$ cat config.mk
export PLATFORM = asap7
export DESIGN_NAME = clk_div_prog
export DESIGN_NICKNAME = d
export VERILOG_FILES = /design/src/rtl/clk_div_pkg.sv /design/src/rtl/clk_div_chan.sv /design/src/rtl/clk_div_prog.sv
export SDC_FILE = /design/constraint.sdc
export NUM_CORES = 1
export LEC_CHECK = 0
export BUFFER_PORTS_ARGS = -buffer_cell BUFx2_ASAP7_75t_R
export CORE_ASPECT_RATIO = 1.75
export CORE_MARGIN = 0.75
export CORE_UTILIZATION = 45
export CORNER = TC
export CTS_CLUSTER_SIZE = 40
export DETAILED_ROUTE_END_ITERATION = 10
export HOLD_SLACK_MARGIN = 6.0
export PLACE_DENSITY = 0.61
export SLEW_MARGIN = 20
export SYNTH_ARGS = -nofsm -noshare
export SYNTH_HDL_FRONTEND = slang
export SYNTH_SLANG_ARGS = --single-unit
$ cat constraint.sdc
# times in ps, capacitances in fF
create_clock -name clk_25M -period 1070 [get_ports clk_25M]
set_input_delay 160.5 -clock clk_25M [delete_from_list [all_inputs] [get_ports clk_25M]]
set_output_delay 160.5 -clock clk_25M [all_outputs]
set_load 2 [all_outputs]
$ cat src/rtl/clk_div_pkg.sv
// clk_div_pkg: shared constants for the programmable clock dividers.
// Half-period values (HP = half period in clk_25M cycles, minus one) for the
// common divided rates derived from the 25 MHz system clock, plus a helper
// that packs four channel half-periods into the DEF_HP parameter layout.
package clk_div_pkg;

  localparam int HP_W = 26;

  localparam logic [HP_W-1:0] HP_12M5  = 26'd0;
  localparam logic [HP_W-1:0] HP_100K  = 26'd124;
  localparam logic [HP_W-1:0] HP_10K   = 26'd1249;
  localparam logic [HP_W-1:0] HP_1K    = 26'd12499;
  localparam logic [HP_W-1:0] HP_200HZ = 26'd62499;
  localparam logic [HP_W-1:0] HP_100HZ = 26'd124999;
  localparam logic [HP_W-1:0] HP_2HZ   = 26'd6249999;
  localparam logic [HP_W-1:0] HP_1HZ   = 26'd12499999;

  // Channel 0 lands in the least significant slice, matching [i*CW +: CW].
  function automatic logic [4*HP_W-1:0] pack_def_hp(
    input logic [HP_W-1:0] hp3,
    input logic [HP_W-1:0] hp2,
    input logic [HP_W-1:0] hp1,
    input logic [HP_W-1:0] hp0
  );
    return {hp3, hp2, hp1, hp0};
  endfunction

endpackage

$ cat src/rtl/clk_div_chan.sv
// clk_div_chan: one divider channel.
// Ports:
//   clk_25M  system clock
//   reset    asynchronous active-low reset
//   en       registered channel enable
//   resync   restart strobe, loads pending half-period and zeroes the phase
//   wr       write strobe addressed to this channel
//   wr_hp    new half-period value (HP)
//   clk_out  divided square wave
//   tick     one-cycle strobe on clk_out rising edge
//   pend     written half-period not yet in effect
module clk_div_chan
  import clk_div_pkg::*;
#(
  parameter int              CW     = HP_W,
  parameter logic [CW-1:0]   DEF_HP = '0
) (
  input  logic          clk_25M,
  input  logic          reset,
  input  logic          en,
  input  logic          resync,
  input  logic          wr,
  input  logic [CW-1:0] wr_hp,
  output logic          clk_out,
  output logic          tick,
  output logic          pend
);

  logic [CW-1:0] cnt;
  logic [CW-1:0] active_hp;
  logic [CW-1:0] pending_hp;
  logic          wrap;

  // >= rather than == lets a count left above a smaller HP recover at once.
  assign wrap = (cnt >= active_hp);

  // Counter, toggle and half-period registers. The active half-period only
  // changes when a full period ends (wrap while high), on disable or on
  // resync, so no half-cycle is ever shortened or stretched. A write landing
  // on the same edge as a period-end wrap stays pending for the next period.
  always_ff @(posedge clk_25M or negedge reset) begin
    if (!reset) begin
      cnt        <= '0;
      clk_out    <= 1'b0;
      tick       <= 1'b0;
      pend       <= 1'b0;
      active_hp  <= DEF_HP;
      pending_hp <= DEF_HP;
    end else if (resync) begin
      cnt     <= '0;
      clk_out <= 1'b0;
      tick    <= 1'b0;
      pend    <= 1'b0;
      if (wr) begin
        active_hp  <= wr_hp;
        pending_hp <= wr_hp;
      end else begin
        active_hp  <= pending_hp;
      end
    end else begin
      if (!en) begin
        cnt       <= '0;
        clk_out   <= 1'b0;
        tick      <= 1'b0;
        active_hp <= pending_hp;
        pend      <= 1'b0;
      end else if (wrap) begin
        cnt     <= '0;
        clk_out <= ~clk_out;
        tick    <= ~clk_out;
        if (clk_out) begin
          active_hp <= pending_hp;
          pend      <= 1'b0;
        end
      end else begin
        cnt  <= cnt + CW'(1);
        tick <= 1'b0;
      end
      if (wr) begin
        pending_hp <= wr_hp;
        pend       <= 1'b1;
      end
    end
  end

endmodule

$ cat src/rtl/clk_div_prog.sv
// clk_div_prog: multi-channel programmable clock divider / tick generator.
// Ports:
//   clk_25M  system clock, 25 MHz
//   reset    asynchronous active-low reset
//   wr_en    write strobe for a channel half-period
//   wr_ch    channel addressed by the write (ignored when >= NCH)
//   wr_hp    new half-period value minus one
//   en_wr    strobe loading en_val into the enable bits
//   en_val   per-channel enable value
//   resync   restart all channels phase-aligned
//   clk_out  divided square waves
//   tick     one-cycle strobe per clk_out rising edge
//   pend     per-channel written value not yet in effect
module clk_div_prog
  import clk_div_pkg::*;
#(
  parameter int                  NCH    = 4,
  parameter int                  CW     = HP_W,
  parameter int                  CHW    = 2,
  parameter logic [NCH*CW-1:0]   DEF_HP = pack_def_hp(HP_1HZ, HP_1K, HP_10K, HP_100K),
  parameter logic [NCH-1:0]      DEF_EN = '1
) (
  input  logic           clk_25M,
  input  logic           reset,
  input  logic           wr_en,
  input  logic [CHW-1:0] wr_ch,
  input  logic [CW-1:0]  wr_hp,
  input  logic           en_wr,
  input  logic [NCH-1:0] en_val,
  input  logic           resync,
  output logic [NCH-1:0] clk_out,
  output logic [NCH-1:0] tick,
  output logic [NCH-1:0] pend
);

  logic [NCH-1:0] en_q;

  // Enable bits; channels react to the registered value on the next edge.
  always_ff @(posedge clk_25M or negedge reset) begin
    if (!reset) begin
      en_q <= DEF_EN;
    end else if (en_wr) begin
      en_q <= en_val;
    end
  end

  // One channel per output bit. A wr_ch at or above NCH matches no channel,
  // so such writes fall away without touching any state.
  for (genvar i = 0; i < NCH; i++) begin : g_chan
    logic wr_sel;

    assign wr_sel = wr_en && (wr_ch == CHW'(i));

    clk_div_chan #(
      .CW     (CW),
      .DEF_HP (DEF_HP[i*CW +: CW])
    ) u_chan (
      .clk_25M (clk_25M),
      .reset   (reset),
      .en      (en_q[i]),
      .resync  (resync),
      .wr      (wr_sel),
      .wr_hp   (wr_hp),
      .clk_out (clk_out[i]),
      .tick    (tick[i]),
      .pend    (pend[i])
    );
  end

endmodule
$ cat asap7_excerpts/config.mk
# From asap7/config.mk (excerpt)
# A value set with ?= is a default, which the design's own settings replace.
export DONT_USE_CELLS          = *x1p*_ASAP7* *xp*_ASAP7*
export DONT_USE_CELLS          += SDF* ICG*
export MIN_ROUTING_LAYER       ?= M2
export MIN_CLK_ROUTING_LAYER   ?= M4
export MAX_ROUTING_LAYER       ?= M7
$ cat asap7_excerpts/tech.lef
# From asap7/lef/asap7_tech_1x_201209.lef (excerpt)
LAYER M2
  TYPE ROUTING ;
  DIRECTION HORIZONTAL ;
  WIDTH 0.018 ;
  PITCH 0.045 0.036 ;
END M2
LAYER M3
  TYPE ROUTING ;
  DIRECTION VERTICAL ;
  PITCH 0.036 ;
  WIDTH 0.018 ;
END M3
LAYER M4
  TYPE ROUTING ;
  DIRECTION HORIZONTAL ;
  PITCH 0.048 ;
  WIDTH 0.024 ;
END M4
LAYER M5
  TYPE ROUTING ;
  DIRECTION VERTICAL ;
  PITCH 0.048 ;
  WIDTH 0.024 ;
END M5
LAYER M6
  TYPE ROUTING ;
  DIRECTION HORIZONTAL ;
  PITCH 0.064 ;
  WIDTH 0.032 ;
END M6
LAYER M7
  TYPE ROUTING ;
  DIRECTION VERTICAL ;
  PITCH 0.064 ;
  WIDTH 0.032 ;
  TYPE ROUTING ;
  DIRECTION VERTICAL ;
END M7
# From asap7/lef/asap7sc7p5t_28_R_1x_220121a.lef (excerpt)
SITE asap7sc7p5t
  CLASS CORE ;
  SIZE 0.054 BY 0.270 ;
END asap7sc7p5t
$ cat asap7_excerpts/setRC.tcl
# From asap7/setRC.tcl (excerpt)
# Resistance in kohm and capacitance in fF, per um of wire. Final timing uses extracted values instead.
set_layer_rc -layer M2 -resistance 4.62311E-02 -capacitance 1.84542E-01
set_layer_rc -layer M3 -resistance 3.63251E-02 -capacitance 1.53955E-01
set_layer_rc -layer M4 -resistance 2.03083E-02 -capacitance 1.89434E-01
set_layer_rc -layer M5 -resistance 1.93005E-02 -capacitance 1.71593E-01
set_layer_rc -layer M6 -resistance 1.18619E-02 -capacitance 1.76146E-01
set_layer_rc -layer M7 -resistance 1.25311E-02 -capacitance 1.47030E-01
set_wire_rc -signal -resistance 3.23151E-02 -capacitance 1.73323E-01
set_wire_rc -clock -resistance 5.13971E-02 -capacitance 1.44549E-01
$ cat asap7_excerpts/cells.lib
/* An excerpt, not the whole library; the values are those that the flow read. It holds, for a
   selection of cell families, the type with the most instances after synthesis of the first run. It
   also covers part of the worst setup path after synthesis of the first run. Delay tables are given
   for some arcs of that path. Further tables are examples, with their first few index points only.
   Units and nominal conditions, the same in each file, are given once. Other cells, attributes and
   tables are omitted. */
/* asap7/lib/NLDM/asap7sc7p5t_INVBUF_RVT_TT_nldm_220122.lib.gz */
library (asap7sc7p5t_INVBUF_RVT_TT_nldm_211120) {
  delay_model : table_lookup;
  capacitive_load_unit (1,ff);
  leakage_power_unit : "1pW";
  time_unit : "1ps";
  voltage_unit : "1V";
  nom_temperature : 25;
  nom_voltage : 0.7;
  operating_conditions (PVT_0P7V_25C) {
    process : 1;
    temperature : 25;
    voltage : 0.7;
  }
  cell (INVx1_ASAP7_75t_R) {
    area : 0.04374;
    leakage_power () {
      value : 51.1588;
    }
    pin (Y) {
      direction : output;
      function : "!A";
    }
    pin (A) {
      direction : input;
      capacitance : 0.619928;
    }
  }
}
/* asap7/lib/NLDM/asap7sc7p5t_OA_RVT_TT_nldm_211120.lib.gz */
library (asap7sc7p5t_OA_RVT_TT_nldm_211120) {
  cell (OA211x2_ASAP7_75t_R) {
    area : 0.11664;
    leakage_power () {
      value : 158.446;
    }
    pin (Y) {
      direction : output;
      function : "(A1 * B * C) + (A2 * B * C)";
    }
    pin (A1) {
      direction : input;
      capacitance : 0.488092;
    }
    pin (A2) {
      direction : input;
      capacitance : 0.516908;
    }
    pin (B) {
      direction : input;
      capacitance : 0.393812;
    }
    pin (C) {
      direction : input;
      capacitance : 0.404454;
    }
  }
}
/* asap7/lib/NLDM/asap7sc7p5t_SEQ_RVT_TT_nldm_220123.lib */
library (asap7sc7p5t_SEQ_RVT_TT_nldm_220123) {
  lu_table_template (delay_template_7x7) {
    variable_1 : input_net_transition;
    variable_2 : total_output_net_capacitance;
  }
  power_lut_template (passive_power_template_7x1) {
    variable_1 : input_transition_time;
  }
  cell (DFFASRHQNx1_ASAP7_75t_R) {
    area : 0.37908;
    leakage_power () {
      value : 288.555;
    }
    pin (QN) {
      direction : output;
      function : "IQN";
      timing () {
        related_pin : "CLK";
        timing_sense : non_unate;
        timing_type : rising_edge;
        cell_fall (delay_template_7x7) {
          index_1 ("5, 10, 20, 40, 80, 160, 320");
          index_2 ("0.72, 1.44, 2.88, 5.76, 11.52, 23.04, 46.08");
          values ( \
            "52.3163, 58.133, 67.2161, 80.6453, 102.26, 141.037, 216.121", \
            "54.0278, 59.8579, 68.9454, 82.3745, 103.994, 142.767, 217.848", \
            "57.3852, 63.2169, 72.3062, 85.7377, 107.359, 146.133, 221.215", \
            "63.0432, 68.8819, 77.9739, 91.4094, 113.046, 151.79, 226.828", \
            "71.2421, 77.1001, 86.1947, 99.6339, 121.274, 160.028, 235.072", \
            "82.509, 88.3227, 97.4044, 110.844, 132.466, 171.227, 246.26", \
            "97.6352, 103.419, 112.47, 125.896, 147.549, 186.348, 261.403" \
          );
        }
      }
    }
    pin (CLK) {
      direction : input;
      capacitance : 0.462899;
      internal_power () {
        when : "(!D * !RESETN * !SETN * !QN)";
        rise_power (passive_power_template_7x1) {
          index_1 ("5, 10");
          values ( \
            "0.267014, 0.264108" \
          );
        }
      }
    }
    pin (D) {
      direction : input;
      capacitance : 0.561679;
    }
    pin (RESETN) {
      direction : input;
      capacitance : 0.73979;
    }
    pin (SETN) {
      direction : input;
      capacitance : 1.07945;
    }
    ff (IQN,IQNN) {
      clear : "!SETN";
      clocked_on : "CLK";
      next_state : "!D";
      preset : "!RESETN";
    }
  }
}
/* asap7/lib/NLDM/asap7sc7p5t_SIMPLE_RVT_TT_nldm_211120.lib.gz */
library (asap7sc7p5t_SIMPLE_RVT_TT_nldm_211120) {
  lu_table_template (delay_template_7x7_x1) {
    variable_1 : input_net_transition;
    variable_2 : total_output_net_capacitance;
  }
  cell (NAND2x1_ASAP7_75t_R) {
    area : 0.08748;
    leakage_power () {
      value : 91.2355;
    }
    pin (Y) {
      direction : output;
      function : "(!A) + (!B)";
    }
    pin (A) {
      direction : input;
      capacitance : 0.990183;
    }
    pin (B) {
      direction : input;
      capacitance : 0.990331;
    }
  }
  cell (OR5x1_ASAP7_75t_R) {
    area : 0.11664;
    pin (Y) {
      direction : output;
      function : "(A) + (B) + (C) + (D) + (E)";
      timing () {
        related_pin : "E";
        timing_sense : positive_unate;
        timing_type : combinational;
        cell_fall (delay_template_7x7_x1) {
          index_1 ("5, 10, 20, 40, 80, 160, 320");
          index_2 ("0.72, 1.44, 2.88, 5.76, 11.52, 23.04, 46.08");
          values ( \
            "45.4282, 49.9858, 57.2298, 69.0952, 89.6148, 127.793, 202.651", \
            "46.5301, 51.051, 58.3369, 70.1981, 90.7104, 128.885, 203.747", \
            "48.4148, 52.9409, 60.2208, 72.0801, 92.6114, 130.787, 205.631", \
            "51.6454, 56.1852, 63.4548, 75.3126, 95.836, 134.026, 208.878", \
            "56.4926, 61.1164, 68.4875, 80.4544, 101.062, 139.182, 214.048", \
            "62.7173, 67.5539, 75.1443, 87.3886, 108.389, 146.953, 221.826", \
            "71.0968, 76.2651, 84.3625, 97.1768, 118.579, 157.382, 232.573" \
          );
        }
      }
    }
    pin (A) {
      direction : input;
      capacitance : 0.516661;
    }
    pin (B) {
      direction : input;
      capacitance : 0.469667;
    }
    pin (C) {
      direction : input;
      capacitance : 0.468006;
    }
    pin (D) {
      direction : input;
      capacitance : 0.468636;
    }
    pin (E) {
      direction : input;
      capacitance : 0.505944;
    }
  }
}
Cells and area after synthesis of the first run, for the excerpt's cell types
{"lib_cell": "DFFASRHQNx1", "n": 328, "total_area_um2": 124.338}
{"lib_cell": "NAND2x1", "n": 282, "total_area_um2": 24.669}
{"lib_cell": "INVx1", "n": 130, "total_area_um2": 5.686}
{"lib_cell": "OA211x2", "n": 128, "total_area_um2": 14.930}
{"lib_cell": "OR5x1", "n": 11, "total_area_um2": 1.283}
{"lib_cell": "types not in the excerpt (30)", "n": 799, "total_area_um2": 87.378}
{"lib_cell": "all cells", "n": 1678, "total_area_um2": 258.285}

Cell delays on the worst setup path before layout of the first run
Ideal clock, no wire load.
{"block": "synth_launch", "kind": "reg2reg", "launch_clk_at_ps": 0.0}
{"lib_cell": "DFFASRHQNx1", "pins": "CLK to QN", "edge_in_out": "rise to fall", "in_slew_ps": 0.0, "load_cap_fF": 4.00, "arc_delay_ps": 70.7, "t_out_ps": 70.7}
{"lib_cell": "OR5x1", "pins": "D to Y", "edge_in_out": "fall to fall", "in_slew_ps": 45.3, "load_cap_fF": 3.11, "arc_delay_ps": 64.9, "t_out_ps": 135.6}
{"lib_cell": "OR5x1", "pins": "E to Y", "edge_in_out": "fall to fall", "in_slew_ps": 33.1, "load_cap_fF": 0.63, "arc_delay_ps": 50.0, "t_out_ps": 185.6}
{"lib_cell": "BUFx3", "pins": "A to Y", "edge_in_out": "fall to fall", "in_slew_ps": 15.6, "load_cap_fF": 5.13, "arc_delay_ps": 25.5, "t_out_ps": 211.1}
{"lib_cell": "OR5x1", "pins": "E to Y", "edge_in_out": "fall to fall", "in_slew_ps": 16.2, "load_cap_fF": 2.62, "arc_delay_ps": 58.2, "t_out_ps": 269.3}
{"lib_cell": "OR4x1", "pins": "D to Y", "edge_in_out": "fall to fall", "in_slew_ps": 30.0, "load_cap_fF": 2.60, "arc_delay_ps": 50.7, "t_out_ps": 319.9}
{"lib_cell": "OR3x1", "pins": "C to Y", "edge_in_out": "fall to fall", "in_slew_ps": 27.1, "load_cap_fF": 3.45, "arc_delay_ps": 44.0, "t_out_ps": 364.0}
{"lib_cell": "OR4x1", "pins": "D to Y", "edge_in_out": "fall to fall", "in_slew_ps": 30.1, "load_cap_fF": 2.05, "arc_delay_ps": 48.1, "t_out_ps": 412.1}
{"lib_cell": "OR2x2", "pins": "B to Y", "edge_in_out": "fall to fall", "in_slew_ps": 23.6, "load_cap_fF": 1.50, "arc_delay_ps": 28.5, "t_out_ps": 440.7}
{"lib_cell": "AOI21x1", "pins": "A2 to Y", "edge_in_out": "fall to rise", "in_slew_ps": 12.0, "load_cap_fF": 0.56, "arc_delay_ps": 11.5, "t_out_ps": 452.2}
{"block": "synth_path_end", "arrival_time_ps": 452.2, "required_time_ps": 1041.4, "setup_slack_ps": 589.3}

==> qor.csv, run 1 <==
stage;metric;value;unit
cts;CTS Buf Count;19;
worst_setup_path;CP Class;input pin to flip-flop;
cts;CTS H-tree depth;1;
synthesis;Syn Area/Cell;0.1539;µm²
die;die width;19.61;µm
routing;M2 wire length;1937;µm
timing;Least-Margin Pin Slew;236.8;ps
cts;root buf cell;BUFx8;
worst_setup_path;Crit path required time;1134;ps
global_route;first-pass GRT wire length;7977;µm
cts;hold_buf cts;0;
timing;RSZ-0062 raised after global routing;no;
pwr;VDD IR max;0.001303;V
final_layout;Final #Nets;2020;
routing;DRT Pass-1 Iters;4;
cts;clock latency on the worst-skew pair;95;ps
synthesis;Post-Syn Area;258.3;µm²
routing;DRC;0;
synthesis;YS warnings;1;
worst_setup_path;slowest CP cell;NAND2x1;
synthesis;Primary FF master, synth;DFFASRHQNx1;
final_layout;ant diodes;0;
synthesis;Yosys top cell by area;DFFASRHQNx1;
placement;post-DP HPWL;3467;µm
cts;CTS Sinks;328;
timing;Period Utilization, post-route;0.5572;
worst_setup_path;CP Cell Sequence;BUFx6f, BUFx24, BUFx10, NOR2x1, NAND2x1, OAI21x1, BUFx3, AOI22x1;
pwr;Static Leak;184.5;nW
routing;Vias/cell;7.530;
timing;endpoints failing setup;0;
flow_run;number of max-cap violations;0;
synthesis;Post-synth top cells;328 x DFFASRHQNx1, 282 x NAND2x1, 130 x INVx1;
die;top-level I/O count;49;
global_route;vias in the first global route;15030;
timing;final hold violations;0;
placement;Post-DP Area;276.9;µm²
final_layout;Fill cells;2949;
timing;Max Fclk;1.677;GHz
final_layout;area grow syn2layout;10.26;%
die;die area;650.9;µm²
synthesis;top-count cell post-synth;DFFASRHQNx1;
cts;clock buffer depth;3;
timing;Slew Limit Fails;0;
pwr;PD cells;2918;mW/mm²
synthesis;Gate Count Post-Synth;1678;
status;outcome;finished clean;
global_route;grt ovf;0;
die;# rows;117;
timing;Clock Skew;10.20;ps
final_layout;design area;284.8;µm²
cts;Resized Gates After CTS;0;
timing;Tmin final;596.2;ps
routing;Routed M4 length;314;µm
worst_setup_path;worst-path fanout max;109;
worst_setup_path;kind of start point of the critical path;input pin;
synthesis;main area contributors after synthesis;DFFASRHQNx1 48%, NAND2x1 9.6%, AOI22x1 6.3%;
worst_setup_path;crit end category;flip-flop;
cts;CTS tree;done;
synthesis;synth unique cells;35;
routing;vias;16790;
worst_setup_path;Buf+Inv Stages, Crit Path;4;
synthesis;post-synthesis sequential area ratio;0.4814;
global_route;overall routing resource usage;0.09339;
placement;I/O Buffers;48;
die;Die H;33.19;µm
die;starting density of the core;0.4520;
worst_setup_path;family with the most delay on the worst path;buffers and inverters;
cts;Setup Fix Bufs, Post-CTS;0;
synthesis;FFs w/ async S/R, synth;1.000;
synthesis;Seq cells post-synth;328;
worst_setup_path;largest stage delay on the critical path;88;ps
routing;drt wl/cell;2.291;µm
routing;post-detailed-route count of antenna-violating nets;0;
die;core area;571.5;µm²
placement;GPL Wtd Cong;0.5732;
hold_path;Hold WC Path Type;flip-flop to flip-flop;
synthesis;share of the synthesized area in the top cell type;0.4814;
timing;setup TNS;0;ps
routing;Routed Wire Length;5107;µm
timing;Rel. slew slack;0.2600;
routing;M3 WL;2776;µm
cts;clk slew on worst S/H paths;17;ps
worst_setup_path;Crit path arrival time;660;ps
routing;Initial DRC Count;476;
global_route;largest net degree at the start of global routing;119;
final_layout;ratio of cells with drive above 1 in the final layout;0.2576;
## state kept, by name (all words and copies together), names as in the netlist
name                      count
g_chan.u_chan.clk_out         4
g_chan.u_chan.pend            4
g_chan.u_chan.tick            4
en_q                          4
g_chan.u_chan.cnt           104
g_chan.u_chan.pending_hp    104
g_chan.u_chan.active_hp     104
## worst register-to-register path: stages (launching register included)
cell and delay (ps):
DFFASRHQNx1 82, XNOR2x2 43, OA211x2 38, AND4x1 26, OA211x2 39, AO21x1 27
OR4x1 35, BUFx3 58, NAND2x1 125, BUFx3 68, AO21x1 26
## cells in the final DEF (no fill, tap or decap), types with 29 or more instances in the layout
cell	count
INVx1	130
OR3x1	42
BUFx2	47
NOR2x1	35
OA21x2	111
AND3x1	81
AND2x2	38
OAI21x1	29
DFFASRHQNx1	328
NAND2x1	282
OR2x2	36
TIEHIx1	328
OA211x2	128
AOI22x1	112
XNOR2x2	58
## layout make-up
| cell class | count | area, µm² | share of cell area |
|---|---|---|---|
| Clock buffer | 23 | 6.284 | 0.02207 |
| Clock inverter | 10 | 1.196 | 0.004198 |
| Inverter | 130 | 5.686 | 0.01997 |
| Multi-Input combinational cell | 1112 | 120.4 | 0.4228 |
| Sequential cell | 328 | 124.3 | 0.4366 |
| Tap cell | 234 | 6.823 | 0.02396 |
| Tie cell | 328 | 14.35 | 0.05038 |
| Timing Repair Buffer | 64 | 5.715 | 0.02007 |
## report_power, final
| part | switching, mW | internal [mW] | leakage (nW) | total, mW |
|---|---|---|---|---|
| combinational | 0.0951 | 0.0907 | 117 | 0.186 |
| clock | 0.134 | 0.129 | 11.0 | 0.263 |
| sequential | 0.0437 | 0.338 | 56.5 | 0.382 |
## final timing paths
| kind | depth (start not counted) | from | slack [ps] | endpoint |
|---|---|---|---|---|
| worst max-delay path | 8 | resync | 474 | g_chan[2].u_chan.active_hp[7] |
| worst max register to register | 10 | g_chan[0].u_chan.cnt[21] | 481 | g_chan[0].u_chan.pend |
| max in group asynchronous | 2 | reset | 754 | g_chan[0].u_chan.pending_hp[2] |
| min in group asynchronous | 1 | reset | 68 | g_chan[2].u_chan.cnt[22] |
| worst min register to register | 1 | g_chan[1].u_chan.active_hp[1] | 56 | g_chan[1].u_chan.active_hp[1] |
| worst min-delay path | 1 | g_chan[1].u_chan.active_hp[1] | 56 | g_chan[1].u_chan.active_hp[1] |
## kinds of logic after synthesis
group	share of synthesized area
fa+ha+maj	0.008129
buf+inv	0.05227
flops	0.4814
other cells	0.0001693
compound gates	0.2223
xor+xnor	0.04595
simple gates	0.1898
## stage by stage
step	worst slack, ps	hold slack [ps]	std cells	power (mW)	utilization
final	473.8	55.66	2229	0.8310	0.4984
after global routing	461.0	58.29	2229	0.8569	0.4984
after CTS	479.1	56.61	2228	0.8341	0.4976
after detailed placement	414.8	56.96	2195	0.5733	0.4845
after global placement	430.3	56.48	2195	0.5705	0.4845
after floorplan	589.3	54.44	2005	0.5428	-
## layer usage
metal,track usage,up-vias,share of wire
M4,0.01030,69,0.061
M7,0,-,0
M1,-,6096,-
M5,0.01409,0,0.015
M6,0,0,0
M2,0.2183,9943,0.38
M3,0.2100,677,0.54
(Power assumes the default switching activity.)
==> inputs of run 2 (changes only) <==
==> constraint.sdc (replaced) <==
# times in ps, capacitances in fF
create_clock -name clk_25M -period 610 [get_ports clk_25M]
set_input_delay 91.5 -clock clk_25M [delete_from_list [all_inputs] [get_ports clk_25M]]
set_output_delay 91.5 -clock clk_25M [all_outputs]
set_load 2 [all_outputs]
==> qor.csv, run 2 (synthesis gave the netlist of run 1 again) <==
stage;metric;value;unit;change
status;outcome;finished clean;;unchanged
timing;Max Fclk;1.985;GHz;
cts;Resized Gates After CTS;0;;unchanged
die;die area;650.9;µm²;unchanged
cts;clock buffer depth;3;;unchanged
routing;M2 wire length;1914;µm;was 1937 µm
global_route;largest net degree at the start of global routing;78;;was 119
final_layout;area grow syn2layout;10.49;%;was 10.26%
die;die width;19.61;µm;unchanged
worst_setup_path;CP Class;flip-flop to flip-flop;;was input pin to flip-flop
placement;I/O Buffers;48;;unchanged
cts;clk slew on worst S/H paths;20;ps;was 17 ps
final_layout;Fill cells;2902;;was 2949
timing;Tmin final;503.7;ps;
final_layout;largest registers;g_chan.u_chan.active_hp: 104 flops, g_chan.u_chan.cnt: 104 flops, g_chan.u_chan.pending_hp: 104 flops;;unchanged
global_route;vias in the first global route;15140;;was 15030
final_layout;Final #Nets;2027;;was 2020
cts;CTS Buf Count;18;;was 19
worst_setup_path;Buf+Inv Stages, Crit Path;0;;was 4
timing;Rel. slew slack;0.3094;;was 0.2600
worst_setup_path;worst-path fanout max;8;;was 109
worst_setup_path;crit end category;flip-flop;;unchanged
pwr;Final Power;1.457;mW;was 831.0 µW
die;starting density of the core;0.4520;;unchanged
die;core area;571.5;µm²;unchanged
final_layout;ant diodes;0;;unchanged
pwr;Static Leak;185.4;nW;was 184.5 nW
worst_setup_path;kind of start point of the critical path;flip-flop;;was input pin
worst_setup_path;Reg2Reg Setup Slack;106;ps;was 481 ps
worst_setup_path;most used cell, CP;OR5x1;;
cts;Setup Fix Bufs, Post-CTS;0;;unchanged
flow_run;number of max-cap violations;0;;unchanged
worst_setup_path;slowest CP cell;DFFASRHQNx1;;was NAND2x1
routing;Initial DRC Count;554;;was 476
routing;DRT Pass-1 Iters;4;;unchanged
timing;Period Utilization, post-route;0.8257;;
worst_setup_path;reg2reg end;g_chan[0].u_chan.cnt[25];;was g_chan[0].u_chan.pend
timing;Least-Margin Pin Slew;221.0;ps;was 236.8 ps
final_layout;post-layout util;0.4994;;was 0.4984
placement;Placed Cells;2203;;was 2195
final_layout;most frequent cells in the layout;328 x DFFASRHQNx1, 328 x TIEHIx1, 282 x NAND2x1;;unchanged
die;top-level I/O count;49;;unchanged
routing;post-detailed-route count of antenna-violating nets;0;;unchanged
routing;vias;16890;;was 16790
worst_setup_path;reg2reg path depth;8;;was 10
worst_setup_path;family with the most delay on the worst path;simple AND/OR/NAND/NOR gates;;was buffers and inverters
cts;CTS Sinks;328;;unchanged
timing;Slew Limit Fails;0;;unchanged
die;Die H;33.19;µm;unchanged
cts;CTS tree;done;;unchanged
cts;CTS H-tree depth;1;;unchanged
worst_setup_path;Crit path arrival time;572;ps;was 660 ps
routing;drt wl/cell;2.306;µm;was 2.291 µm
die;# rows;117;;unchanged
routing;M3 WL;2846;µm;was 2776 µm
worst_setup_path;reg2reg start;g_chan[0].u_chan.cnt[1];;was g_chan[0].u_chan.cnt[21]
routing;Vias/cell;7.555;;was 7.530
worst_setup_path;Crit path required time;678;ps;was 1134 ps
pwr;PD cells;5105;mW/mm²;was 2918 mW/mm²
placement;post-DP HPWL;3524;µm;was 3467 µm
global_route;overall routing resource usage;0.09461;;was 0.09339
timing;setup TNS;0;ps;unchanged
global_route;grt ovf;0;;unchanged
worst_setup_path;largest stage delay on the critical path;79;ps;was 88 ps
final_layout;Final Non-Filler Cells;2235;;was 2229
routing;Routed Wire Length;5154;µm;was 5107 µm
cts;clock latency on the worst-skew pair;92;ps;was 95 ps
hold_path;Hold WC Path Type;input pin to async pin;;was flip-flop to flip-flop
timing;endpoints failing setup;0;;unchanged
worst_setup_path;CP Cell Sequence;OR5x1, OR5x1, OR5x1, OR4x1, OR3x1, OR4x1, OR2x2, AOI21x1;;was BUFx6f, BUFx24, BUFx10, NOR2x1, NAND2x1, OAI21x1, BUFx3, AOI22x1
pwr;VDD IR max;0.002151;V;was 0.001303 V
cts;root buf cell;BUFx8;;unchanged
timing;final hold violations;0;;unchanged
timing;RSZ-0062 raised after global routing;no;;unchanged
routing;Routed M4 length;327;µm;was 314 µm
timing;Clock Skew;9.585;ps;was 10.20 ps
routing;DRC;0;;unchanged
final_layout;ratio of cells with drive above 1 in the final layout;0.2599;;was 0.2576
global_route;first-pass GRT wire length;8050;µm;was 7977 µm
placement;GPL Wtd Cong;0.5473;;was 0.5732
-- run 2: worst register-to-register path: cells and delay by family, from the launching register on --
kind / cells / stage delay, ps
DFF: 1 / 79
AOI/OAI and AO/OA: 1 / 12
and+or+nand+nor: 7 / 391
-- run 2: worst max path at each step --
stage | start | depth (start not counted) | slack, ps | endpoint
3_3_place_gp | g_chan[0].u_chan.cnt[1] | 8 | 114 | g_chan[0].u_chan.cnt[25]
2_1_floorplan | g_chan[0].u_chan.cnt[1] | 9 | 129 | g_chan[0].u_chan.cnt[25]
6_report | g_chan[0].u_chan.cnt[1] | 8 | 106 | g_chan[0].u_chan.cnt[25]
4_1_cts | g_chan[0].u_chan.cnt[1] | 8 | 105 | g_chan[0].u_chan.cnt[25]
5_1_grt | g_chan[0].u_chan.cnt[1] | 8 | 97 | g_chan[0].u_chan.cnt[25]
3_5_place_dp | g_chan[0].u_chan.cnt[1] | 8 | 111 | g_chan[0].u_chan.cnt[25]
-- run 2: stage by stage --
step | setup slack, ps | hold slack [ps] | area (µm²)
after floorplan | 129.3 | 54.44 | 272.6
after global placement | 114.2 | 57.16 | 277.9
after detailed placement | 110.7 | 57.00 | 277.9
after CTS | 104.9 | 9.138 | 285.3
after global routing | 96.78 | 12.99 | 285.4
final | 106.3 | 17.58 | 285.4
-- run 2: metal layers --
layer  global-route usage  vias to the layer above  share of wire
M6                      0                        0        0.00039
M4                0.01048                       62          0.063
M1                      -                     6109              -
M7                      0                        -              0
M2                 0.2184                    10070           0.37
M3                 0.2160                      644           0.55
M5                0.01256                        3          0.012
-- run 2: layout make-up --
cell class | count | area, µm² | share of cell area
Clock buffer | 29 | 7.057 | 0.02473
Clock inverter | 2 | 0.3937 | 0.001379
Inverter | 130 | 5.686 | 0.01992
Multi-Input combinational cell | 1112 | 120.4 | 0.4219
Sequential cell | 328 | 124.3 | 0.4357
Tap cell | 234 | 6.823 | 0.02391
Tie cell | 328 | 14.35 | 0.05027
Timing Repair Buffer | 72 | 6.342 | 0.02222
-- run 2: power breakdown --
group	internal [mW]	total, mW	switching (mW)
clock	0.241	0.461	0.220
sequential	0.593	0.670	0.0763
combinational	0.160	0.327	0.167
total	0.994	1.46	0.463
-- run 2: what timing repair did --
item / 4_1_cts / 5_1_grt
hold endpoints to repair: 0 / 1
setup endpoints to repair: 0 / 0
hold buffers: 0 / 1
==> inputs of run 3 (changes only) <==
--- a/config.mk
+++ b/config.mk
@@ -5,6 +5,7 @@
 export SDC_FILE = /design/constraint.sdc
 export NUM_CORES = 1
 export LEC_CHECK = 0
+export ABC_AREA = 1
 export BUFFER_PORTS_ARGS = -buffer_cell BUFx2_ASAP7_75t_R
 export CORE_ASPECT_RATIO = 1.75
 export CORE_MARGIN = 0.75
@@ -13,7 +14,7 @@
 export CTS_CLUSTER_SIZE = 40
 export DETAILED_ROUTE_END_ITERATION = 10
 export HOLD_SLACK_MARGIN = 6.0
-export PLACE_DENSITY = 0.61
+export PLACE_DENSITY = 0.63
 export SLEW_MARGIN = 20
 export SYNTH_ARGS = -nofsm -noshare
 export SYNTH_HDL_FRONTEND = slang
==> constraint.sdc (replaced) <==
# times in ps, capacitances in fF
create_clock -name clk_25M -period 430 [get_ports clk_25M]
set_input_delay 64.5 -clock clk_25M [delete_from_list [all_inputs] [get_ports clk_25M]]
set_output_delay 64.5 -clock clk_25M [all_outputs]
set_load 2 [all_outputs]
==> qor.csv, run 3 <==
stage;metric;value;unit;change
routing;post-detailed-route count of antenna-violating nets;0;;unchanged
pwr;Final Power;2.310;mW;was 1.457 mW
final_layout;design area;357.1;µm²;was 285.4 µm²
cts;clock latency on the worst-skew pair;92;ps;about the same
die;die width;21.87;µm;was 19.61 µm
hold_path;Hold WC Path Type;input pin to flip-flop;;was input pin to async pin
synthesis;xor-xnor portion of the synthesized cell area;0.06008;;was 0.04595
final_layout;area grow syn2layout;9.242;%;was 10.49%
routing;DRT Pass-1 Iters;4;;unchanged
synthesis;fraction of the mapped netlist area in adder cells;0.001204;;was 0.008129
routing;Vias/cell;6.520;;was 7.555
die;starting density of the core;0.4540;;was 0.4520
timing;Rel. slew slack;0.5224;;was 0.3094
synthesis;Post-Syn Area;326.9;µm²;was 258.3 µm²
synthesis;Post-synth top cells;439 x INVx1, 358 x NAND2x1, 339 x NOR2x1;;was 328 x DFFASRHQNx1, 282 x NAND2x1, 130 x INVx1
timing;Fin Hold WS;13.36;ps;was 17.58 ps
cts;CTS Sinks;328;;unchanged
synthesis;Syn Area/Cell;0.1284;µm²;was 0.1539 µm²
timing;Clock Skew;9.545;ps;was 9.585 ps
synthesis;Gate Count Post-Synth;2545;;was 1678
placement;Post-DP Area;348.4;µm²;was 277.9 µm²
synthesis;Seq cells post-synth;328;;unchanged
synthesis;share of the synthesized area in the top cell type;0.3804;;was 0.4814
cts;root buf cell;BUFx8;;unchanged
timing;Slew Limit Fails;0;;unchanged
synthesis;top-count cell post-synth;INVx1;;was DFFASRHQNx1
synthesis;post-synthesis compound-gate area fraction;0.1557;;was 0.2223
worst_setup_path;crit end category;flip-flop;;unchanged
pwr;PD cells;6469;mW/mm²;was 5105 mW/mm²
placement;GPL Wtd Cong;0.5748;;was 0.5473
die;die area;812.6;µm²;was 650.9 µm²
timing;Tmin final;372.6;ps;was 503.7 ps
routing;DRC;0;;unchanged
synthesis;main area contributors after synthesis;DFFASRHQNx1 38%, NAND2x1 9.6%, NOR2x1 9.1%;;was DFFASRHQNx1 48%, NAND2x1 9.6%, AOI22x1 6.3%
global_route;largest net degree at the start of global routing;79;;was 78
worst_setup_path;Crit path required time;500;ps;was 678 ps
timing;Max Fclk;2.684;GHz;was 1.985 GHz
synthesis;fraction of the mapped netlist area in simple logic gates;0.3126;;was 0.1898
cts;CTS H-tree depth;1;;unchanged
routing;Routed Wire Length;6418;µm;was 5154 µm
final_layout;Final #Nets;2918;;was 2027
final_layout;ant diodes;0;;unchanged
placement;I/O Buffers;48;;unchanged
cts;CTS Buf Count;18;;unchanged
final_layout;largest registers;g_chan.u_chan.active_hp: 104 flops, g_chan.u_chan.cnt: 104 flops, g_chan.u_chan.pending_hp: 104 flops;;unchanged
synthesis;Yosys top cell by area;DFFASRHQNx1;;unchanged
timing;setup TNS;0;ps;unchanged
routing;drt wl/cell;2.035;µm;was 2.306 µm
routing;Initial DRC Count;367;;was 554
global_route;first-pass GRT wire length;10210;µm;was 8050 µm
routing;M2 wire length;2104;µm;was 1914 µm
final_layout;Fill cells;3803;;was 2902
pwr;VDD IR max;0.003310;V;was 0.002151 V
timing;Period Utilization, post-route;0.8666;;was 0.8257
pwr;Static Leak;237.6;nW;was 185.4 nW
worst_setup_path;CP Cell Sequence;XNOR2x2, NAND2x1, INVx1, NAND2x1, NOR2x1, NAND2x1, AOI21x1, NOR3x2, BUFx10, OAI21x1, NAND2x1;;was OR5x1, OR5x1, OR5x1, OR4x1, OR3x1, OR4x1, OR2x2, AOI21x1
global_route;overall routing resource usage;0.09617;;was 0.09461
synthesis;synth unique cells;37;;was 35
flow_run;number of max-cap violations;0;;unchanged
timing;Least-Margin Pin Slew;152.8;ps;was 221.0 ps
cts;Resized Gates After CTS;0;;unchanged
global_route;grt ovf;0;;unchanged
final_layout;most common cell after layout, fill and taps aside;INVx1;;
cts;CTS tree;done;;unchanged
timing;final hold violations;0;;unchanged
die;top-level I/O count;49;;unchanged
die;# rows;131;;was 117
worst_setup_path;CP Class;flip-flop to flip-flop;;unchanged
synthesis;post-synthesis sequential area ratio;0.3804;;was 0.4814
cts;clk slew on worst S/H paths;18;ps;was 20 ps
worst_setup_path;most used cell, CP;NAND2x1;;was OR5x1
status;outcome;finished clean;;unchanged
worst_setup_path;kind of start point of the critical path;flip-flop;;unchanged
die;core area;720.1;µm²;was 571.5 µm²
synthesis;largest family of logic cells by synthesized area;simple AND/OR/NAND/NOR gates;;was compound AO/OA/AOI/OAI gates
worst_setup_path;Crit path arrival time;442;ps;was 572 ps
routing;M3 WL;3909;µm;was 2846 µm
routing;Routed M4 length;317;µm;was 327 µm
final_layout;ratio of cells with drive above 1 in the final layout;0.1521;;was 0.2599
die;Die H;37.15;µm;was 33.19 µm
worst_setup_path;slowest CP cell;DFFASRHQNx1;;unchanged
cts;clock buffer depth;3;;unchanged
global_route;vias in the first global route;19980;;was 15140
final_layout;most frequent cells in the layout;439 x INVx1, 358 x NAND2x1, 339 x NOR2x1;;was 328 x DFFASRHQNx1, 328 x TIEHIx1, 282 x NAND2x1
synthesis;YS warnings;1;;unchanged
worst_setup_path;largest stage delay on the critical path;74;ps;was 79 ps
synthesis;FFs w/ async S/R, synth;1.000;;unchanged
final_layout;post-layout util;0.4959;;was 0.4994
worst_setup_path;worst-path fanout max;21;;was 8
synthesis;Primary FF master, synth;DFFASRHQNx1;;unchanged
cts;Setup Fix Bufs, Post-CTS;0;;unchanged
placement;post-DP HPWL;5029;µm;was 3524 µm
timing;RSZ-0062 raised after global routing;no;;unchanged
routing;vias;20570;;was 16890
timing;endpoints failing setup;0;;unchanged
## run 3: changes by cell type in the layout (fill, tap and decap cells not counted), sizes merged, moves of 55 or more
cell   delta
NOR2    +344
INV     +320
AO21    +171
OA211   -128
OAI21   +118
AOI22   -111
NAND3   +100
NAND2    +79
AOI21    +78
XOR2     +67
OA21     -55
## run 3: cells by family (layout without fill, tap and decap cells)
kind of cell | count (synthesis) | in the layout
AND/OR/NAND/NOR | 1035 | 1035
other | 1 | 328
adder cells (fa/ha/maj) | 3 | 3
buffers and inverters | 565 | 585
flip-flops | 328 | 328
AO/OA/AOI/OAI | 492 | 492
XOR/XNOR | 121 | 121
## run 3: routing by layer
layer  vias to the layer above  track usage  part of all wire
M6                           0            0                 0
M1                        8117            -                 -
M4                          51      0.01168             0.049
M5                           0      0.01299             0.014
M7                           -            0                 0
M3                         616       0.2437              0.61
M2                       11780       0.1891              0.33
## run 3: layout make-up
| class | instances | area [µm²] | share of cell area |
|---|---|---|---|
| Clock buffer | 26 | 7.028 | 0.01968 |
| Multi-Input combinational cell | 1651 | 173.1 | 0.4848 |
| Tie cell | 328 | 14.35 | 0.04018 |
| Clock inverter | 5 | 0.4957 | 0.001388 |
| Inverter | 446 | 19.61 | 0.05492 |
| Timing Repair Buffer | 108 | 10.53 | 0.02948 |
| Sequential cell | 328 | 124.3 | 0.3482 |
| Tap cell | 262 | 7.640 | 0.02139 |
## run 3: path summary, 6_finish.rpt
kind,startpoint,to,slack (ps),cells past startpoint
min in group asynchronous,reset,g_chan[2].u_chan.pending_hp[2],18,4
max reg2reg,g_chan[2].u_chan.active_hp[17],g_chan[2].u_chan.active_hp[1],57,11
min,en_val[2],en_q[2],13,3
max in group asynchronous,reset,g_chan[1].u_chan.pending_hp[25],190,7
max,g_chan[2].u_chan.active_hp[17],g_chan[2].u_chan.active_hp[1],57,11
min reg2reg,g_chan[0].u_chan.clk_out,g_chan[0].u_chan.clk_out,62,1
## run 3: critical path: cells and delay by family, from the launching register on
| family | cells | cell delay [ps] |
|---|---|---|
| buffers and inverters | 2 | 62 |
| AND/OR/NAND/NOR | 6 | 127 |
| flip-flops | 1 | 74 |
| AO/OA/AOI/OAI | 2 | 33 |
| XOR/XNOR | 1 | 44 |
## run 3: power breakdown
group,switching [mW],internal (mW)
Clock,0.324,0.350
Combinational,0.411,0.295
Sequential,0.117,0.812
## run 3: stage by stage
stage	setup WS, ps	cells
4_1_cts	61.04	3152
2_1_floorplan	77.64	2872
3_5_place_dp	62.00	3112
6_report	57.36	3154
3_3_place_gp	64.21	3112
5_1_grt	44.10	3154
## run 3: repair_timing
item | 4_1_cts | 5_1_grt
hold endpoints to repair | 57 | 8
endpoints found under the setup margin | 0 | 0
hold buffers | 9 | 1
